**src/rtl/nixie_pkg.sv**
```systemverilog
// Segment encodings, internal digit codes and helpers shared by the scan driver
// and its binary-to-BCD converter.
package nixie_pkg;

    // Active-low segment patterns {a,b,c,d,e,f,g,dp}; dp (bit 0) left dark here.
    localparam logic [7:0] SEG_DIGIT [0:9] = '{
        8'h03, 8'h9F, 8'h25, 8'h0D, 8'h99,
        8'h49, 8'h41, 8'h1F, 8'h01, 8'h09
    };
    localparam logic [7:0] SEG_BLANK = 8'hFF;
    localparam logic [7:0] SEG_DASH  = 8'hFD;

    localparam logic [3:0] BCD_BLANK = 4'hF;
    localparam logic [3:0] BCD_DASH  = 4'hE;

    typedef enum logic [1:0] {
        CONV_IDLE,
        CONV_SHIFT,
        CONV_COMMIT
    } conv_state_e;

    function automatic logic [63:0] pow10(input int n);
        logic [63:0] p;
        p = 64'd1;
        for (int k = 0; k < n; k++) begin
            p = p * 64'd10;
        end
        return p;
    endfunction

    function automatic logic [7:0] bcd_to_seg(input logic [3:0] code, input logic dp);
        logic [7:0] s;
        s = SEG_BLANK;
        for (int k = 0; k < 10; k++) begin
            if (code == 4'(k)) begin
                s = SEG_DIGIT[k];
            end
        end
        if (code == BCD_DASH) begin
            s = SEG_DASH;
        end
        // A blank digit never shows a lone decimal point.
        if (dp && (code != BCD_BLANK)) begin
            s[0] = 1'b0;
        end
        return s;
    endfunction

endpackage

```
**src/rtl/nixie_bin2bcd.sv**
```systemverilog
// Sequential double-dabble converter: captures a binary value on start, shifts one
// bit per cycle, then presents BCD digits and an overflow flag for one done cycle.
module nixie_bin2bcd #(
    parameter int VAL_W  = 14,
    parameter int DIGITS = 4
) (
    input  logic                  clk,
    input  logic                  rst_n,
    input  logic                  start_i,
    input  logic [VAL_W-1:0]      value_i,
    output logic                  busy_o,
    output logic                  done_o,
    output logic [DIGITS*4-1:0]   bcd_o,
    output logic                  ovf_o
);
    import nixie_pkg::*;

    localparam int BCD_W = DIGITS * 4;
    localparam int CNT_W = $clog2(VAL_W + 1);
    localparam logic [CNT_W-1:0] LAST_BIT = CNT_W'(VAL_W - 1);
    localparam logic [63:0] MAX_VAL = pow10(DIGITS) - 64'd1;

    conv_state_e        state_q, state_d;
    logic [CNT_W-1:0]   cnt_q, cnt_d;
    logic [VAL_W-1:0]   bin_q, bin_d;
    logic [BCD_W-1:0]   bcd_q, bcd_d;
    logic               ovf_q, ovf_d;
    logic [BCD_W-1:0]   bcd_adj;

    // Add-3 correction on every nibble that would reach 10 or more after the shift.
    for (genvar gi = 0; gi < DIGITS; gi++) begin : g_adj
        assign bcd_adj[4*gi +: 4] = (bcd_q[4*gi +: 4] >= 4'd5) ?
                                    (bcd_q[4*gi +: 4] + 4'd3) : bcd_q[4*gi +: 4];
    end

    always_comb begin
        state_d = state_q;
        cnt_d   = cnt_q;
        bin_d   = bin_q;
        bcd_d   = bcd_q;
        ovf_d   = ovf_q;
        unique case (state_q)
            CONV_IDLE: begin
                if (start_i) begin
                    bin_d   = value_i;
                    bcd_d   = '0;
                    cnt_d   = '0;
                    ovf_d   = (64'(value_i) > MAX_VAL);
                    state_d = CONV_SHIFT;
                end
            end
            CONV_SHIFT: begin
                bcd_d = {bcd_adj[BCD_W-2:0], bin_q[VAL_W-1]};
                bin_d = bin_q << 1;
                cnt_d = cnt_q + CNT_W'(1);
                if (cnt_q == LAST_BIT) begin
                    state_d = CONV_COMMIT;
                end
            end
            CONV_COMMIT: begin
                state_d = CONV_IDLE;
            end
            default: begin
                state_d = CONV_IDLE;
            end
        endcase
    end

    always_ff @(posedge clk or negedge rst_n) begin
        if (!rst_n) begin
            state_q <= CONV_IDLE;
            cnt_q   <= '0;
            bin_q   <= '0;
            bcd_q   <= '0;
            ovf_q   <= 1'b0;
        end else begin
            state_q <= state_d;
            cnt_q   <= cnt_d;
            bin_q   <= bin_d;
            bcd_q   <= bcd_d;
            ovf_q   <= ovf_d;
        end
    end

    assign busy_o = (state_q != CONV_IDLE);
    assign done_o = (state_q == CONV_COMMIT);
    assign bcd_o  = bcd_q;
    assign ovf_o  = ovf_q;

endmodule

```
**src/rtl/nixie_scan_driver.sv**
```systemverilog
// Multiplexed seven-segment driver: holds committed digits, applies leading-zero
// blanking and decimal points, and scans one digit per slot with a ghost gap.
module nixie_scan_driver #(
    parameter int DIGITS   = 4,
    parameter int VAL_W    = 14,
    parameter int SCAN_DIV = 50000,
    parameter int GHOST    = 16
) (
    input  logic                 clk,
    input  logic                 rst_n,
    input  logic [VAL_W-1:0]     value_i,
    input  logic                 load_i,
    input  logic                 blank_lz_i,
    input  logic [DIGITS-1:0]    dp_en_i,
    output logic [7:0]           seg_o,
    output logic [DIGITS-1:0]    dig_sel_o,
    output logic                 busy_o,
    output logic                 ovf_o
);
    import nixie_pkg::*;

    localparam int CNT_W  = $clog2(SCAN_DIV);
    localparam int SLOT_W = (DIGITS > 1) ? $clog2(DIGITS) : 1;
    localparam logic [CNT_W-1:0]  LAST_CNT  = CNT_W'(SCAN_DIV - 1);
    localparam logic [CNT_W-1:0]  GHOST_C   = CNT_W'(GHOST);
    localparam logic [SLOT_W-1:0] LAST_SLOT = SLOT_W'(DIGITS - 1);

    logic                   conv_busy;
    logic                   conv_done;
    logic                   conv_ovf;
    logic [DIGITS*4-1:0]    conv_bcd;

    logic [3:0]             digit_q [DIGITS];
    logic                   ovf_q;
    logic [CNT_W-1:0]       cnt_q, cnt_d;
    logic [SLOT_W-1:0]      slot_q, slot_d;
    logic [7:0]             seg_q, seg_d;
    logic [DIGITS-1:0]      dig_sel_q, dig_sel_d;
    logic [DIGITS-1:0]      blank_mask;
    logic [7:0]             render_seg [DIGITS];

    nixie_bin2bcd #(
        .VAL_W  (VAL_W),
        .DIGITS (DIGITS)
    ) u_bin2bcd (
        .clk     (clk),
        .rst_n   (rst_n),
        .start_i (load_i),
        .value_i (value_i),
        .busy_o  (conv_busy),
        .done_o  (conv_done),
        .bcd_o   (conv_bcd),
        .ovf_o   (conv_ovf)
    );

    always_ff @(posedge clk or negedge rst_n) begin
        if (!rst_n) begin
            for (int i = 0; i < DIGITS; i++) begin
                digit_q[i] <= BCD_BLANK;
            end
            ovf_q <= 1'b0;
        end else if (conv_done) begin
            for (int i = 0; i < DIGITS; i++) begin
                digit_q[i] <= conv_ovf ? BCD_DASH : conv_bcd[4*i +: 4];
            end
            ovf_q <= conv_ovf;
        end
    end

    // Walk down from the top digit; the zero run ends at the first nonzero digit
    // or at any digit whose decimal point is lit.
    always_comb begin
        logic run;
        run        = 1'b1;
        blank_mask = '0;
        for (int i = DIGITS - 1; i >= 0; i--) begin
            run           = run && (digit_q[i] == 4'd0) && !dp_en_i[i];
            blank_mask[i] = blank_lz_i && run && (i != 0);
        end
    end

    for (genvar gi = 0; gi < DIGITS; gi++) begin : g_render
        assign render_seg[gi] = bcd_to_seg(blank_mask[gi] ? BCD_BLANK : digit_q[gi],
                                           dp_en_i[gi] && !ovf_q);
    end

    always_comb begin
        cnt_d     = (cnt_q == LAST_CNT) ? '0 : (cnt_q + CNT_W'(1));
        slot_d    = slot_q;
        seg_d     = SEG_BLANK;
        dig_sel_d = '1;
        if (cnt_q == LAST_CNT) begin
            slot_d = (slot_q == LAST_SLOT) ? '0 : (slot_q + SLOT_W'(1));
        end
        if (cnt_q >= GHOST_C) begin
            seg_d     = render_seg[slot_q];
            dig_sel_d = ~(DIGITS'(1) << slot_q);
        end
    end

    always_ff @(posedge clk or negedge rst_n) begin
        if (!rst_n) begin
            cnt_q     <= '0;
            slot_q    <= '0;
            seg_q     <= SEG_BLANK;
            dig_sel_q <= '1;
        end else begin
            cnt_q     <= cnt_d;
            slot_q    <= slot_d;
            seg_q     <= seg_d;
            dig_sel_q <= dig_sel_d;
        end
    end

    assign seg_o     = seg_q;
    assign dig_sel_o = dig_sel_q;
    assign busy_o    = conv_busy;
    assign ovf_o     = ovf_q;

endmodule

```
**config.mk**
```make
export PLATFORM = asap7
export DESIGN_NAME = nixie_scan_driver
export DESIGN_NICKNAME = d
export VERILOG_FILES = /design/src/rtl/nixie_pkg.sv /design/src/rtl/nixie_bin2bcd.sv /design/src/rtl/nixie_scan_driver.sv
export SDC_FILE = /design/constraint.sdc
export NUM_CORES = 1
export LEC_CHECK = 0
export BUFFER_PORTS_ARGS = -buffer_cell BUFx2_ASAP7_75t_R
export CORE_MARGIN = 2.5
export CORE_UTILIZATION = 40
export CORNER = BC
export CTS_CLUSTER_SIZE = 20
export DETAILED_ROUTE_END_ITERATION = 16
export PLACE_DENSITY_LB_ADDON = 0.15
export SLEW_MARGIN = 20
export SYNTH_ARGS = -nofsm -noshare
export SYNTH_HDL_FRONTEND = slang
export SYNTH_SLANG_ARGS = --single-unit
export TNS_END_PERCENT = 5
```
**constraint.sdc**
```tcl
# times in ps, capacitances in fF
create_clock -name clk -period 210 [get_ports clk]
set_input_delay 31.5 -clock clk [delete_from_list [all_inputs] [get_ports clk]]
set_output_delay 31.5 -clock clk [all_outputs]
set_load 10 [all_outputs]
```
After elaboration in Yosys (flattened, before gate mapping)
Cells that the tools add are included.
{"block": "word_totals", "latch_bits": 0, "elab_cells": 190, "romBits": 0, "ff_bits": 84, "out_inout_bits": 14, "n_memories": 0, "mem_bits_rw": 0, "inputBits": 22}
{"block": "op_classes", "n_bitwise": 2, "n_mul": 0, "reduce_logical": 33, "div": 0, "shift": 1, "order_cmp": 7, "muxes": 75, "addsub": 7, "eq_ne": 51}
{"operator": "8-bit two-way mux", "n": 47}
{"operator": "4-bit by 3-bit equality test with 1-bit output (second input constant)", "n": 16}
{"operator": "4-bit equality test (second input constant)", "n": 13}
{"operator": "4-bit two-way mux", "n": 12}
{"operator": "4-bit by 2-bit equality test with 1-bit output (second input constant)", "n": 8}
{"operator": "16-bit two-way mux", "n": 2}
{"operator": "16-bit one-hot mux with 2 select lines", "n": 1}
{"operator": "4-bit logical NOT", "n": 7}
{"operator": "14-bit one-hot mux with 2 select lines", "n": 1}
{"operator": "16-bit by 1-bit adder with 16-bit output (second input constant)", "n": 1}
{"operator": "8-bit binary-select mux with 2-bit select", "n": 1}
{"operator": "16-bit equality test (second input constant)", "n": 1}
{"operator": "4-bit by 1-bit equality test with 1-bit output (second input constant)", "n": 4}
{"operator": "16-bit by 5-bit greater-or-equal comparator with 1-bit output (second input constant)", "n": 1}
{"operator": "4-bit by 3-bit greater-or-equal comparator with 1-bit output (second input constant)", "n": 4}
{"operator": "1-bit logical AND", "n": 16}
{"operator": "4-bit inequality test (second input constant)", "n": 4}
{"operator": "14-bit greater-than comparator (second input constant)", "n": 1}
{"operator": "14-bit two-way mux", "n": 1}
{"operator": "4-bit by 2-bit adder with 4-bit output (second input constant)", "n": 3}
{"operator": "4-bit one-hot mux with 2 select lines", "n": 1}
{"operator": "2-bit two-way mux", "n": 3}
{"operator": "2-bit AND reduction", "n": 3}
{"operator": "4-bit by 1-bit adder with 4-bit output (second input constant)", "n": 1}
{"operator": "other kinds (16)", "n": 24}

Logic depth before layout (Yosys ltp)
Gate-level depths: netlist of run 1.
{"block": "depth", "word_depth": 25, "depth_mapped": 7, "depth_no_buf": 5}

Modules after synthesis
From an unflattened synthesis of run 1, not the netlist that was laid out.
{"block": "unflattened", "cells_unflattened": 540, "hier_area_um2": 73.585}
{"module": "nixie_scan_driver", "area_per_inst_um2": 43.346, "seq_area_each_um2": 17.817, "n_inst": 1, "cells_per_inst": 323}
{"module": "nixie_bin2bcd", "area_per_inst_um2": 30.239, "seq_area_each_um2": 14.026, "n_inst": 1, "cells_per_inst": 217}

Worst setup path after synthesis of run 1
Ideal clock, no wire load.
{"block": "synth_path", "path_kind": "register to register", "start": "register cnt_q[0]", "end": "register cnt_q[14]", "setup_time_ps": 14.7, "arrival_time_ps": 212.9, "slack_ps": -17.6, "synth_period_minus_slack_ps": 227.6, "required_ps": 195.3, "stages_incl_launch_ff": 6, "cell_sequence": "DFFASRHQNx1 OR5x1 OR5x1 OR4x1 XOR2x2 AND2x2"}
{"block": "synth_between", "elab_chain_cells": 2, "elab_cells_between_ends": 3, "cone_classes": "add/sub (1); eq/ne (1); mux (1)"}
{"item": "from (decl)", "line": "nixie_scan_driver.sv:35", "source": "logic [CNT_W-1:0] cnt_q, cnt_d;"}
{"item": "from (signal assigned)", "line": "nixie_scan_driver.sv:108", "source": "cnt_q <= cnt_d;"}
{"item": "16-bit by 1-bit adder with 16-bit output / 16-bit equality test (equally long branches)", "line": "nixie_scan_driver.sv:88", "source": "cnt_d = (cnt_q == LAST_CNT) ? '0 : (cnt_q + CNT_W'(1));"}
{"item": "16-bit two-way mux *", "line": "nixie_scan_driver.sv:88"}
{"item": "named net cnt_d[14]", "line": "nixie_scan_driver.sv:35"}
Mark *: on every way through the listed nets, which the timed path passes. The rest lies on a longest branch.
A chain may end at the register's enable or synchronous reset.

Final worst setup path of run 1
{"block": "layout_path", "start": "register cnt_q[1]", "end": "register cnt_q[10]"}
The elaborated chain is that of the path after synthesis.

==> results of run 1 <==
[registers in the layout, summed over array words and instances (netlist names)]
name,flops
cnt_q,16
dig_sel_o,4
digit_q,16
ovf_o,1
seg_o,8
slot_q,2
u_bin2bcd.bcd_o,16
u_bin2bcd.bin_q,14
u_bin2bcd.cnt_q,4
u_bin2bcd.ovf_o,1
u_bin2bcd.state_q,2
[metal layers]
layer,part of all wire,vias to the layer above,GRT usage
M1,-,2017,-
M2,0.41,2948,0.1149
M3,0.49,209,0.1017
M4,0.067,25,0.01533
M5,0.030,0,0.01796
M6,0,0,0
M7,0,-,0
[cells in the final DEF, fill, tap and decap left out, types with 3 or more instances in the layout]
cell,count
NAND2x1,38
OR2x2,6
NOR2x1,14
OAI22x1,8
AO21x1,38
AO221x1,3
AND4x1,6
OR3x1,33
AND5x1,3
AO32x1,7
DFFASRHQNx1,84
OA21x2,25
AND3x1,27
BUFx4,9
BUFx3,44
OR4x1,12
AO33x2,3
OR5x1,7
OA211x2,31
BUFx2,36
XNOR2x2,8
INVx1,55
OAI21x1,17
TIEHIx1,84
AOI21x1,21
AND2x2,19
XOR2x2,11
[cells in the mapped netlist, types with 11 or more instances]
cell type    count  area [sq um]
BUFx2           40         2.916
NOR2x1          14         1.225
INVx1           55         2.406
AOI21x1         21         2.449
AO21x1          38         3.324
AND2x2          19         1.662
OA21x2          25         2.552
OAI21x1         17         1.983
OR4x1           12         1.225
XOR2x2          11         1.764
DFFASRHQNx1     84         31.84
AND3x1          27         2.362
NAND2x1         38         3.324
OA211x2         31         3.616
OR3x1           33         2.887
[cell type report]
type | count | area (sq um)
Fill cell | 922 | 92.89
Multi-Input combinational cell | 342 | 35.76
Sequential cell | 84 | 31.84
Timing Repair Buffer | 82 | 6.765
Tie cell | 84 | 3.674
Tap cell | 98 | 2.858
Inverter | 55 | 2.406
Clock buffer | 11 | 1.268
Clock inverter | 5 | 0.4228
[worst min-delay path by stage]
stage	startpoint	to	slack (ps)
after floorplan	rst_n	dig_sel_o[0]	6
after global placement	u_bin2bcd.bin_q[7]	u_bin2bcd.bin_q[7]	38
final	rst_n	seg_o[7]	2
after global routing	rst_n	seg_o[4]	1
after detailed placement	u_bin2bcd.bin_q[3]	u_bin2bcd.bin_q[3]	39
after CTS	rst_n	seg_o[7]	0.6
[power breakdown]
group / switching (mW) / total, mW / internal [mW]
combinational: 0.779 / 1.51 / 0.734
clock: 0.222 / 0.382 / 0.160
sequential: 0.230 / 1.01 / 0.781
[stage by stage]
| step | instances | worst slack, ps |
|---|---|---|
| 3_5_place_dp | 741 | 0.8334 |
| 3_3_place_gp | 741 | 2.072 |
| 5_1_grt | 761 | 0.08790 |
| 2_1_floorplan | 605 | -16.61 |
| 6_report | 761 | 3.182 |
| 4_1_cts | 759 | 0.8974 |
[cell families (layout without fill, tap and decap cells)]
group | after synthesis | after routing | share of synthesized area
buffers and inverters | 95 | 153 | 0.07293
other | 1 | 84 | 0.0005994
AO/OA/AOI/OAI | 158 | 158 | 0.2430
XOR/XNOR | 19 | 19 | 0.04176
AND/OR/NAND/NOR | 165 | 165 | 0.2054
flip-flops | 84 | 84 | 0.4364
[repair_timing]
action	4_1_cts	5_1_grt
hold buffers	1	0
setup buffers	1	2
pin swaps	0	2
resized for setup	0	0
setup endpoints to repair	2	1
endpoints found under the hold margin	9	0
gates cloned	0	0
[worst max-delay path: stages (launching register included)]
cell and delay (ps):
DFFASRHQNx1 45, OR5x1 40, BUFx3 17, OR3x1 22, OR2x2 21, OR3x1 23, XOR2x2 25
==> out/results.txt, run 1 <==
For the worst flop-to-flop path, the logic depth is 6. The total of warnings raised by yosys is 1, and the minimum setup slack among reg-to-reg paths is 3 ps. The worst register-to-register path ends at cnt_q[10]. In the detailed route, the total length drawn on M4 is 94 microns. In the final timing run, aggregate negative setup slack is 0 ps. The congestion estimate from routability-driven global placement came to 0.5551. The final critical path time including I/O delays and setup was 206.8 ps; the wire length on M2 was 576 microns.

The cell area that synthesis handed to floorplanning was 72.97 sq um. The tools report the wire length after detailed routing as 1.413 mm. Setup repair after global routing left no endpoint under its margin.

Dividing the synthesized area by the synthesized cell count gives 0.1398 sq um. The number of slew-limit violations in the final report is 0. Most used flip-flop cell after synthesis: DFFASRHQNx1. After detailed routing, the average wire length per cell comes to 1.857 microns. The area of placed instances is 82.97 sq um, and the final period utilization is 0.9848. The run finished with clean final reports.

For this run, design rule violations remaining after detail routing come to 0. The run gives 342.5 sq um as the total die area. The run gives 177.9 sq um as the core box area. Critical path start-end classification: register to register.

For the required time at the worst-slack endpoint, the log shows 246 ps. Summed over all nets, wire length on M3 after detailed routing comes to 698 microns. The clock edge transition at the registers on the reported setup and hold paths was 20 ps; the die span in x was 18.51 microns. The path class of the tightest hold or removal check is primary input to async pin.

For this design the ratio of total power to cell area is 34,190 mW/mm^2. The number of library cell types mapped by synthesis is 29, and the aggregate global-route resource usage is 0.05134. The run gives 1.083 mm as the HPWL reported at the end of detailed placement. STA classifies the critical path endpoint as a register. The number of global-route vias before repair was 4,822. The register bit total from synthesis was 84; the DRC violation total after the first TritonRoute iteration was 140.

Port buffering added 35 buffers. The async set-or-reset flop fraction in the synthesized netlist is 1.000, and the remaining global-route overflow is 0. Summing all non-filler instances in the final layout gives an area of 85.00 sq um.

The kind of start point of the critical path was a register. The leakage power summed over all cells came out at 44.61 nW. From bottom edge to top edge, the die measures 18.51 microns. The tightest hold path in the finished design has a slack of 1.590 ps.

The first global-routing pass estimated 2.334 mm of wire. Relative to the synthesized area, the layout overhead comes to 16.48%. TritonCTS created 9 clock buffers.

Largest clock skew in the final design: 3.255 ps. Synthesis handed over a netlist of 522 instances. The number of nets in the finished design is 680. The number of buffers on the longest clock path is 2. The total I/O pin count is 36. The normalized max-slew margin was 0.7271; the count of inserted antenna diode cells was 0. The peak clock frequency supported by timing was 4.835 GHz.

CTS built an H-tree with a depth of 3. The tools report the final core utilization as 0.4778. The tools report the number of hold violations in the final report as 0. The number of clock sinks seen by CTS is 84. The share of synthesized area occupied by flip-flops and latches was 0.4364; the number of core rows was 49. The arrival time at the worst endpoint was 242 ps. For the total via count after detailed routing, the log shows 5,199. In this run the remaining antenna-violating nets after routing total 0. The run gives 0.4102 as the starting utilization of the core area.

TritonCTS built the clock tree. The number of setup violations in the final report is 0. The tools report the cell chosen for the clock root as BUFx4. Dividing the detail-routed via count by the number of cells gives 6.832. Worst flop-to-flop path startpoint: cnt_q[1]. The tools report the maximum number of pins on one net before global-route repair as 29. The highest net fanout along the worst path works out to 3. The number of violations of the max-capacitance limit is 0. For the total power after layout, the log shows 2.906 mW.

The fraction of layout cells with a size suffix above 1 was 0.3092. For the pin with the worst max-slew slack, the measured transition is 87.33 ps. The most critical setup path has its startpoint at cnt_q[1]. The worst-case vdd ir drop came out at 6.376 mV. The run gives 3 as the first-pass iteration count of the detailed router. Following the worst setup path forward leads to its endpoint at cnt_q[10]. The worst-skew pair later-pin latency was 49 ps.
Note: power is estimated with default switching activity, not from simulation.
==> inputs of run 2 (changes only) <==
--- a/config.mk
+++ b/config.mk
@@ -6,6 +6,7 @@
 export NUM_CORES = 1
 export LEC_CHECK = 0
 export BUFFER_PORTS_ARGS = -buffer_cell BUFx2_ASAP7_75t_R
+export CORE_ASPECT_RATIO = 1.75
 export CORE_MARGIN = 2.5
 export CORE_UTILIZATION = 40
 export CORNER = BC
==> run 2 against run 1 <==
  * Non-clock buffer count fell by 4
  * Register-to-register slack about the same
  * Via count increased by 0.35%
  * Count of clock-buffer cells in the layout unchanged
  * Sequential power barely moved
  * Final cell count up 3.7%
  * Hold slack gained 7.2 ps
  * Setup slack better by 0.45 ps
  * First-iteration DRC count fell by 38%
  * Design area rose by 1.1%
  * Critical path depth is the same
  * Combinational power is essentially flat
  * Critical path type unchanged
  * Critical endpoint unchanged
  * Largest cell class unchanged
  * Largest power group unchanged
==> out/results.txt, run 2 (synthesized netlist as in run 1, its figures left out) <==
The total power per unit cell area was 33,920 mW/mm^2 (-0.78%). The die span in x is 15.21 microns (-18%), and the maximum number of pins on one net before global-route repair is 52 (+79%). The tools report the HPWL reported at the end of detailed placement as 1.201 mm (+11%). TritonCTS built the clock tree. The detailed-route vias per instance was 6.612 (-3.2%); the footprint of the flip-flops and latches was 31.84 sq um (unchanged). The remaining design rule violation count is 0 (unchanged), and the required time at the worst-slack endpoint is 245 ps (about the same). The worst-skew pair later-pin latency came out at 49 ps (about the same). The worst hold path belongs to the class primary input to register. The signal on the critical path passes through OR5x1 > BUFx3 > OR3x1 > OR2x2 > OR3x1 > XOR2x2.

The TritonCTS buffer count was 9 (unchanged). The relative area change from synthesis to final layout works out to 17.78%. The routability congestion estimate was 0.5296 (-4.6%). The wire length on M2 came out at 494 microns (-14%). The first-pass iteration count of the detailed router was 4 (+1); the total I/O pin count was 36 (unchanged). In this design, the critical path's most frequently occurring cell is OR3x1. Worst path buffer plus inverter count: 1 (unchanged).

In the layout the commonest cells are 84 x DFFASRHQNx1, 84 x TIEHIx1, 55 x INVx1. The number of slew-limit violations in the final report is 0 (unchanged), and the non-filler instance count after layout is 789 (+3.7%). The peak clock frequency supported by timing is 4.846 GHz (+0.22%), and the remaining global-route overflow is 0 (unchanged). The run gives 2.464 mm (+5.6%) as the wire length of the first global-routing pass. For the number of buffers on the longest clock path, the log shows 2 (unchanged). The DRC violation total after the first TritonRoute iteration came out at 87 (-38%).

Aggregate global-route resource usage: 0.05376 (+0.002417). The slew at the pin closest to its max-slew limit works out to 79.74 ps (-7.584 ps). The die span in y came out at 22.87 microns (+24%). The fraction of layout cells with a size suffix above 1 was 0.3065 (-0.002676). The largest stage delay on the critical path works out to 44 ps (about the same). The tools report the number of nets in the finished design as 676 (-0.59%). The tree is rooted in a BUFx4. The final core utilization was 0.4824 (+0.004576).

The logs give 953 (+3.4%) for the total of fill cells in the finished design and 109 microns (+16%) for the M4 wire length. The run gives 771 (+4.0%) as the placed instance count. The count of buffers from port buffering was 35 (unchanged). The startpoint identified for the worst register-to-register timing path is cnt_q[4]. The run gives 241 ps (about the same) as the arrival time at the worst endpoint. The starting utilization of the core area was 0.4096 (-0.0006378); the area of placed instances was 84.08 sq um (+1.3%).

The highest net fanout along the worst path came out at 3 (unchanged). The slowest cell on the critical path is DFFASRHQNx1. The H-tree depth was 3 (unchanged). The run gives 8.764 ps (+7.174 ps) as the worst hold slack across all endpoints. The tools report the wire length on M3 as 887 microns (+27%). The normalized max-slew margin was 0.7508 (+0.02370).

The number of hold violations in the final report was 0 (unchanged). Critical path endpoint category: a register. The number of nets with antenna violations after detailed routing is 0 (unchanged). The leakage power summed over all cells was 44.51 nW (-0.22%).

The mean routed wirelength per cell is 1.935 microns (+4.2%), and the post-route cell area is 85.95 sq um (+1.1%). Total die area: 347.8 sq um (+1.6%). The area of the multi-input gates is 35.78 sq um (about the same). The final period utilization is 0.9827 (-0.002133). Setup repair after global routing left no endpoint under its margin. The run gives 84 (unchanged) as the number of clock sinks seen by CTS. Worst setup path startpoint: cnt_q[4]. The clock edge transition at the registers on the reported setup and hold paths is 20 ps (about the same), and the total via count after detailed routing is 5,217 (+0.35%). The worst setup path is launched from a register. Final critical path time including I/O delays and setup: 206.4 ps (-0.4480 ps). The critical path start-end classification is register to register. The worst-case vdd ir drop was 8.833 mV (+39%). The flow ran to the end, and the final reports show no timing, DRC or antenna violations.

The count of inserted antenna diode cells was 0 (unchanged). The core box area is 178.2 sq um (+0.16%). The wire length after detailed routing is 1.527 mm (+8.1%).

The critical path's top delay family is simple AND/OR/NAND/NOR gates. The startpoint of the tightest hold check path was value_i[13]. The number of global-route vias before repair is 4,974 (+3.2%).

The number of core rows is 65 (+33%), and the number of setup violations in the final report is 0 (unchanged). Largest clock skew in the final design: 4.103 ps (+0.8481 ps). The run gives 0 (unchanged) as the number of violations of the max-capacitance limit.
## run 2: cell count changes in the layout (fill, tap and decap cells not counted), sizes merged
cell  delta
BUF      -4
## run 2: worst paths after layout
| kind | cells after the start | slack [ps] | endpoint |
|---|---|---|---|
| max | 6 | 4 | cnt_q[10] |
| min | 3 | 9 | u_bin2bcd.ovf_o |
| max reg2reg | 6 | 4 | cnt_q[10] |
| min reg2reg | 1 | 39 | u_bin2bcd.bin_q[8] |
| max in group asynchronous | 3 | 142 | cnt_q[4] |
| min in group asynchronous | 2 | 10 | dig_sel_o[3] |
## run 2: metrics by stage
step                      setup WS (ps)  power (mW)  TNS [ps]
after CTS                         4.396       2.931         0
after global placement            7.045       2.534         0
final                             3.630       2.915         0
after global routing              1.661       3.030         0
after detailed placement          2.959       2.556         0
after floorplan                  -16.61       2.361    -27.03
## run 2: tightest hold or removal path: stages
cell and delay, ps:
BUFx2 12, AND2x2 14, AO21x1 13
## run 2: layer usage
metal / track usage / share of wire
M7: 0 / 0
M6: 0 / 0
M5: 0.01507 / 0.023
M4: 0.01778 / 0.071
M3: 0.1246 / 0.58
M2: 0.09959 / 0.32
## run 2: cell type report
cell class	count	share of cell area
Inverter	55	0.02799
Tie cell	84	0.04275
Clock inverter	5	0.004919
Timing Repair Buffer	78	0.07871
Multi-Input combinational cell	342	0.4163
Sequential cell	84	0.3705
Tap cell	130	0.04411
Clock buffer	11	0.01476
## run 2: timing repair
action,4_1_cts,5_1_grt
setup buffers,1,0
gates resized for setup,0,1
endpoints found under the setup margin,1,1
hold endpoints to repair,11,0
hold buffers,1,0
## run 2: power by group
part | switching [mW] | leakage, nW | internal [mW]
sequential | 0.232 | 9.29 | 0.781
clock | 0.219 | 1.30 | 0.160
combinational | 0.788 | 33.9 | 0.736
==> inputs of run 3 (changes only) <==
--- a/config.mk
+++ b/config.mk
@@ -13,6 +13,7 @@
 export CTS_CLUSTER_SIZE = 20
 export DETAILED_ROUTE_END_ITERATION = 16
 export PLACE_DENSITY_LB_ADDON = 0.15
+export RECOVER_POWER = 50
 export SLEW_MARGIN = 20
 export SYNTH_ARGS = -nofsm -noshare
 export SYNTH_HDL_FRONTEND = slang
==> run 3 against run 2 <==
  * Via count rose by 0.71%
  * Count of clock-buffer cells in the layout did not move
  * Final cell count did not move
  * Power fell by 0.10%
  * Core utilization fell by 0.23 points
  * First-iteration DRC count rose by 4.6%
  * Non-clock buffer count did not move
  * Critical path type unchanged
  * Largest power group unchanged
==> out/results.txt, run 3 (synthesized netlist as in run 1, its figures left out) <==
For the routability congestion estimate, the log shows 0.5296 (unchanged). The total I/O pin count is 36 (unchanged). The count of buffers from port buffering came out at 35 (unchanged). The tools report the number of global-route vias before repair as 4,974 (unchanged).

The total power per unit cell area was 34,050 mW/mm^2 (+0.37%); the number of clock sinks seen by CTS was 84 (unchanged). The largest clock skew in the final design was 3.911 ps (-0.1920 ps). The critical path start-end classification was register to register. The tools report the number of nets in the finished design as 676 (unchanged). The tools report the leakage power summed over all cells as 44.02 nW (-1.1%). For the minimum setup slack after placement, the log shows 2.959 ps (unchanged). The fraction of layout cells with a size suffix above 1 was 0.3065 (unchanged); the highest net fanout along the worst path was 3 (unchanged).

The area of the multi-input gates came out at 35.78 sq um (unchanged). Among the stages of the critical path, the cell type that occurs most often is OR3x1. The number of nets with antenna violations after detailed routing was 0 (unchanged).

Remaining design rule violation count: 0 (unchanged). The run gives 0 (unchanged) as the number of hold violations in the final report. The worst reg-to-reg path cell count came out at 6 (unchanged).

For the worst-case setup margin in the final layout, the log shows 3.383 ps (-0.2477 ps). The worst hold path class was primary input to async pin. The run gives 178.2 sq um (unchanged) as the core box area. For this design, the slowest cell found on the critical path is DFFASRHQNx1. STA classifies the critical path endpoint as a register. The critical path's top delay family was simple AND/OR/NAND/NOR gates. The tools report the number of buffers on the longest clock path as 2 (unchanged). The largest stage delay on the critical path is 45 ps (about the same). The tools report the first-pass iteration count of the detailed router as 4 (unchanged). For the total die area, the log shows 347.8 sq um (unchanged).

Depth of the critical timing path with buffers and inverters included: 6 (unchanged). The starting utilization of the core area was 0.4096 (unchanged). The count of inserted antenna diode cells is 0 (unchanged). The post-route cell area was 85.54 sq um (-0.47%); the clock edge transition at the registers on the reported setup and hold paths was 20 ps (about the same). The logs give 1.201 mm (unchanged) for the HPWL reported at the end of detailed placement and 2.464 mm (unchanged) for the wire length of the first global-routing pass. Mean routed wirelength per cell: 1.940 microns (+0.26%). The tools report the normalized max-slew margin as 0.4440 (-0.3068). The worst-skew pair later-pin latency is 48 ps (about the same), and the footprint of the flip-flops and latches is 31.84 sq um (unchanged). Traced cell by cell, the critical path runs through OR5x1 > BUFx3 > OR3x1 > OR2x2 > OR3x1 > XOR2x2. The uppermost layer routed is M5. The required time at the worst-slack endpoint is 245 ps (about the same), and the TritonCTS buffer count is 9 (unchanged).

The peak clock frequency supported by timing was 4.840 GHz (-0.12%); the maximum number of pins on one net before global-route repair was 52 (unchanged). The run finished with clean final reports. The final critical path time including I/O delays and setup is 206.6 ps (+0.2477 ps).

The logs give 1.531 mm (+0.26%) for the wire length after detailed routing and 65 (unchanged) for the number of core rows. The detailed-route vias per instance works out to 6.659 (+0.71%). The die span in y is 22.87 microns (unchanged). TritonCTS built the clock tree. The logs give 495 microns (+0.20%) for the wire length on M2 and 84.08 sq um (unchanged) for the area of placed instances. Arrival time at the worst endpoint: 241 ps (about the same). The final period utilization was 0.9839 (+0.001180); the number of violations of the max-capacitance limit was 0 (unchanged). The logs give 891 microns (+0.45%) for the wire length on M3 and 0.05376 (unchanged) for the aggregate global-route resource usage. The worst-case vdd ir drop came out at 8.859 mV (+0.29%).

The worst path buffer plus inverter count was 1 (unchanged). The die span in x was 15.21 microns (unchanged). The M4 wire length is 107 microns (-1.8%), and the slew at the pin closest to its max-slew limit is 177.9 ps (+98.17 ps). The worst setup path is launched from a register.

Setup repair after global routing left no endpoint under its margin. The total of fill cells in the finished design was 955 (+0.21%); the remaining global-route overflow was 0 (unchanged). The number of setup violations in the final report came out at 0 (unchanged).

Compared with the post-synthesis result, the final layout area differs by 17.22%. The H-tree depth was 3 (unchanged). Number of slew-limit violations in the final report: 0 (unchanged). The total via count after detailed routing is 5,254 (+0.71%). The cell chosen for the clock root was BUFx4.

The DRC violation total after the first TritonRoute iteration is 91 (+4.6%), and the setup total negative slack is 0 ps (unchanged). Leaving out fill and tap cells, the most frequent cells in the layout are 84 x DFFASRHQNx1, 84 x TIEHIx1, 55 x INVx1.
-- run 3: changes by cell type in the layout (fill, tap and decap cells not counted) --
cell	delta
BUFx2	+4
BUFx3	-3
BUFx24	-1
-- run 3: power by group --
part	switching (mW)	internal [mW]	leakage, nW	total (mW)
clock network	0.217	0.160	1.30	0.377
logic	0.789	0.732	33.4	1.52
registers	0.232	0.781	9.29	1.01
-- run 3: worst paths after layout --
check                                     endpoint          startpoint  slack, ps
worst max-delay path                     cnt_q[10]            cnt_q[3]          3
worst min-delay path                  dig_sel_o[3]               rst_n          7
worst max register to register           cnt_q[10]            cnt_q[3]          3
worst min register to register  u_bin2bcd.bin_q[8]  u_bin2bcd.bin_q[8]         39
max in group asynchronous              digit_q[14]               rst_n         78
min in group clk                   u_bin2bcd.ovf_o         value_i[13]          9
-- run 3: layout make-up --
cell class / instances / area share
multi-input combinational: 342 / 0.4183
sequential: 84 / 0.3723
timing repair buffer: 78 / 0.07431
tap: 130 / 0.04432
tie: 84 / 0.04295
inverter: 55 / 0.02812
clock buffer: 11 / 0.01483
clock inverter: 5 / 0.004943
-- run 3: stage by stage --
| step | cells | total power [mW] | util | hold slack (ps) |
|---|---|---|---|---|
| after floorplan | 605 | 2.361 | - | 5.708 |
| after global placement | 771 | 2.534 | 0.4719 | 38.47 |
| after detailed placement | 771 | 2.556 | 0.4719 | 38.59 |
| after CTS | 789 | 2.931 | 0.4823 | 6.153 |
| after global routing | 789 | 3.027 | 0.4801 | 6.061 |
| final | 789 | 2.912 | 0.4801 | 6.714 |
-- run 3: per-layer routing --
layer | vias to the layer above | global-route usage
M1 | 2009 | -
M2 | 3039 | 0.09959
M3 | 188 | 0.1246
M4 | 18 | 0.01778
M5 | 0 | 0.01507
M6 | 0 | 0
M7 | - | 0
-- run 3: what timing repair did --
action,in CTS,in global routing
setup buffers,1,0
hold endpoints to repair,11,0
hold buffers,1,0
setup endpoints to repair,1,1
resized for setup,0,1
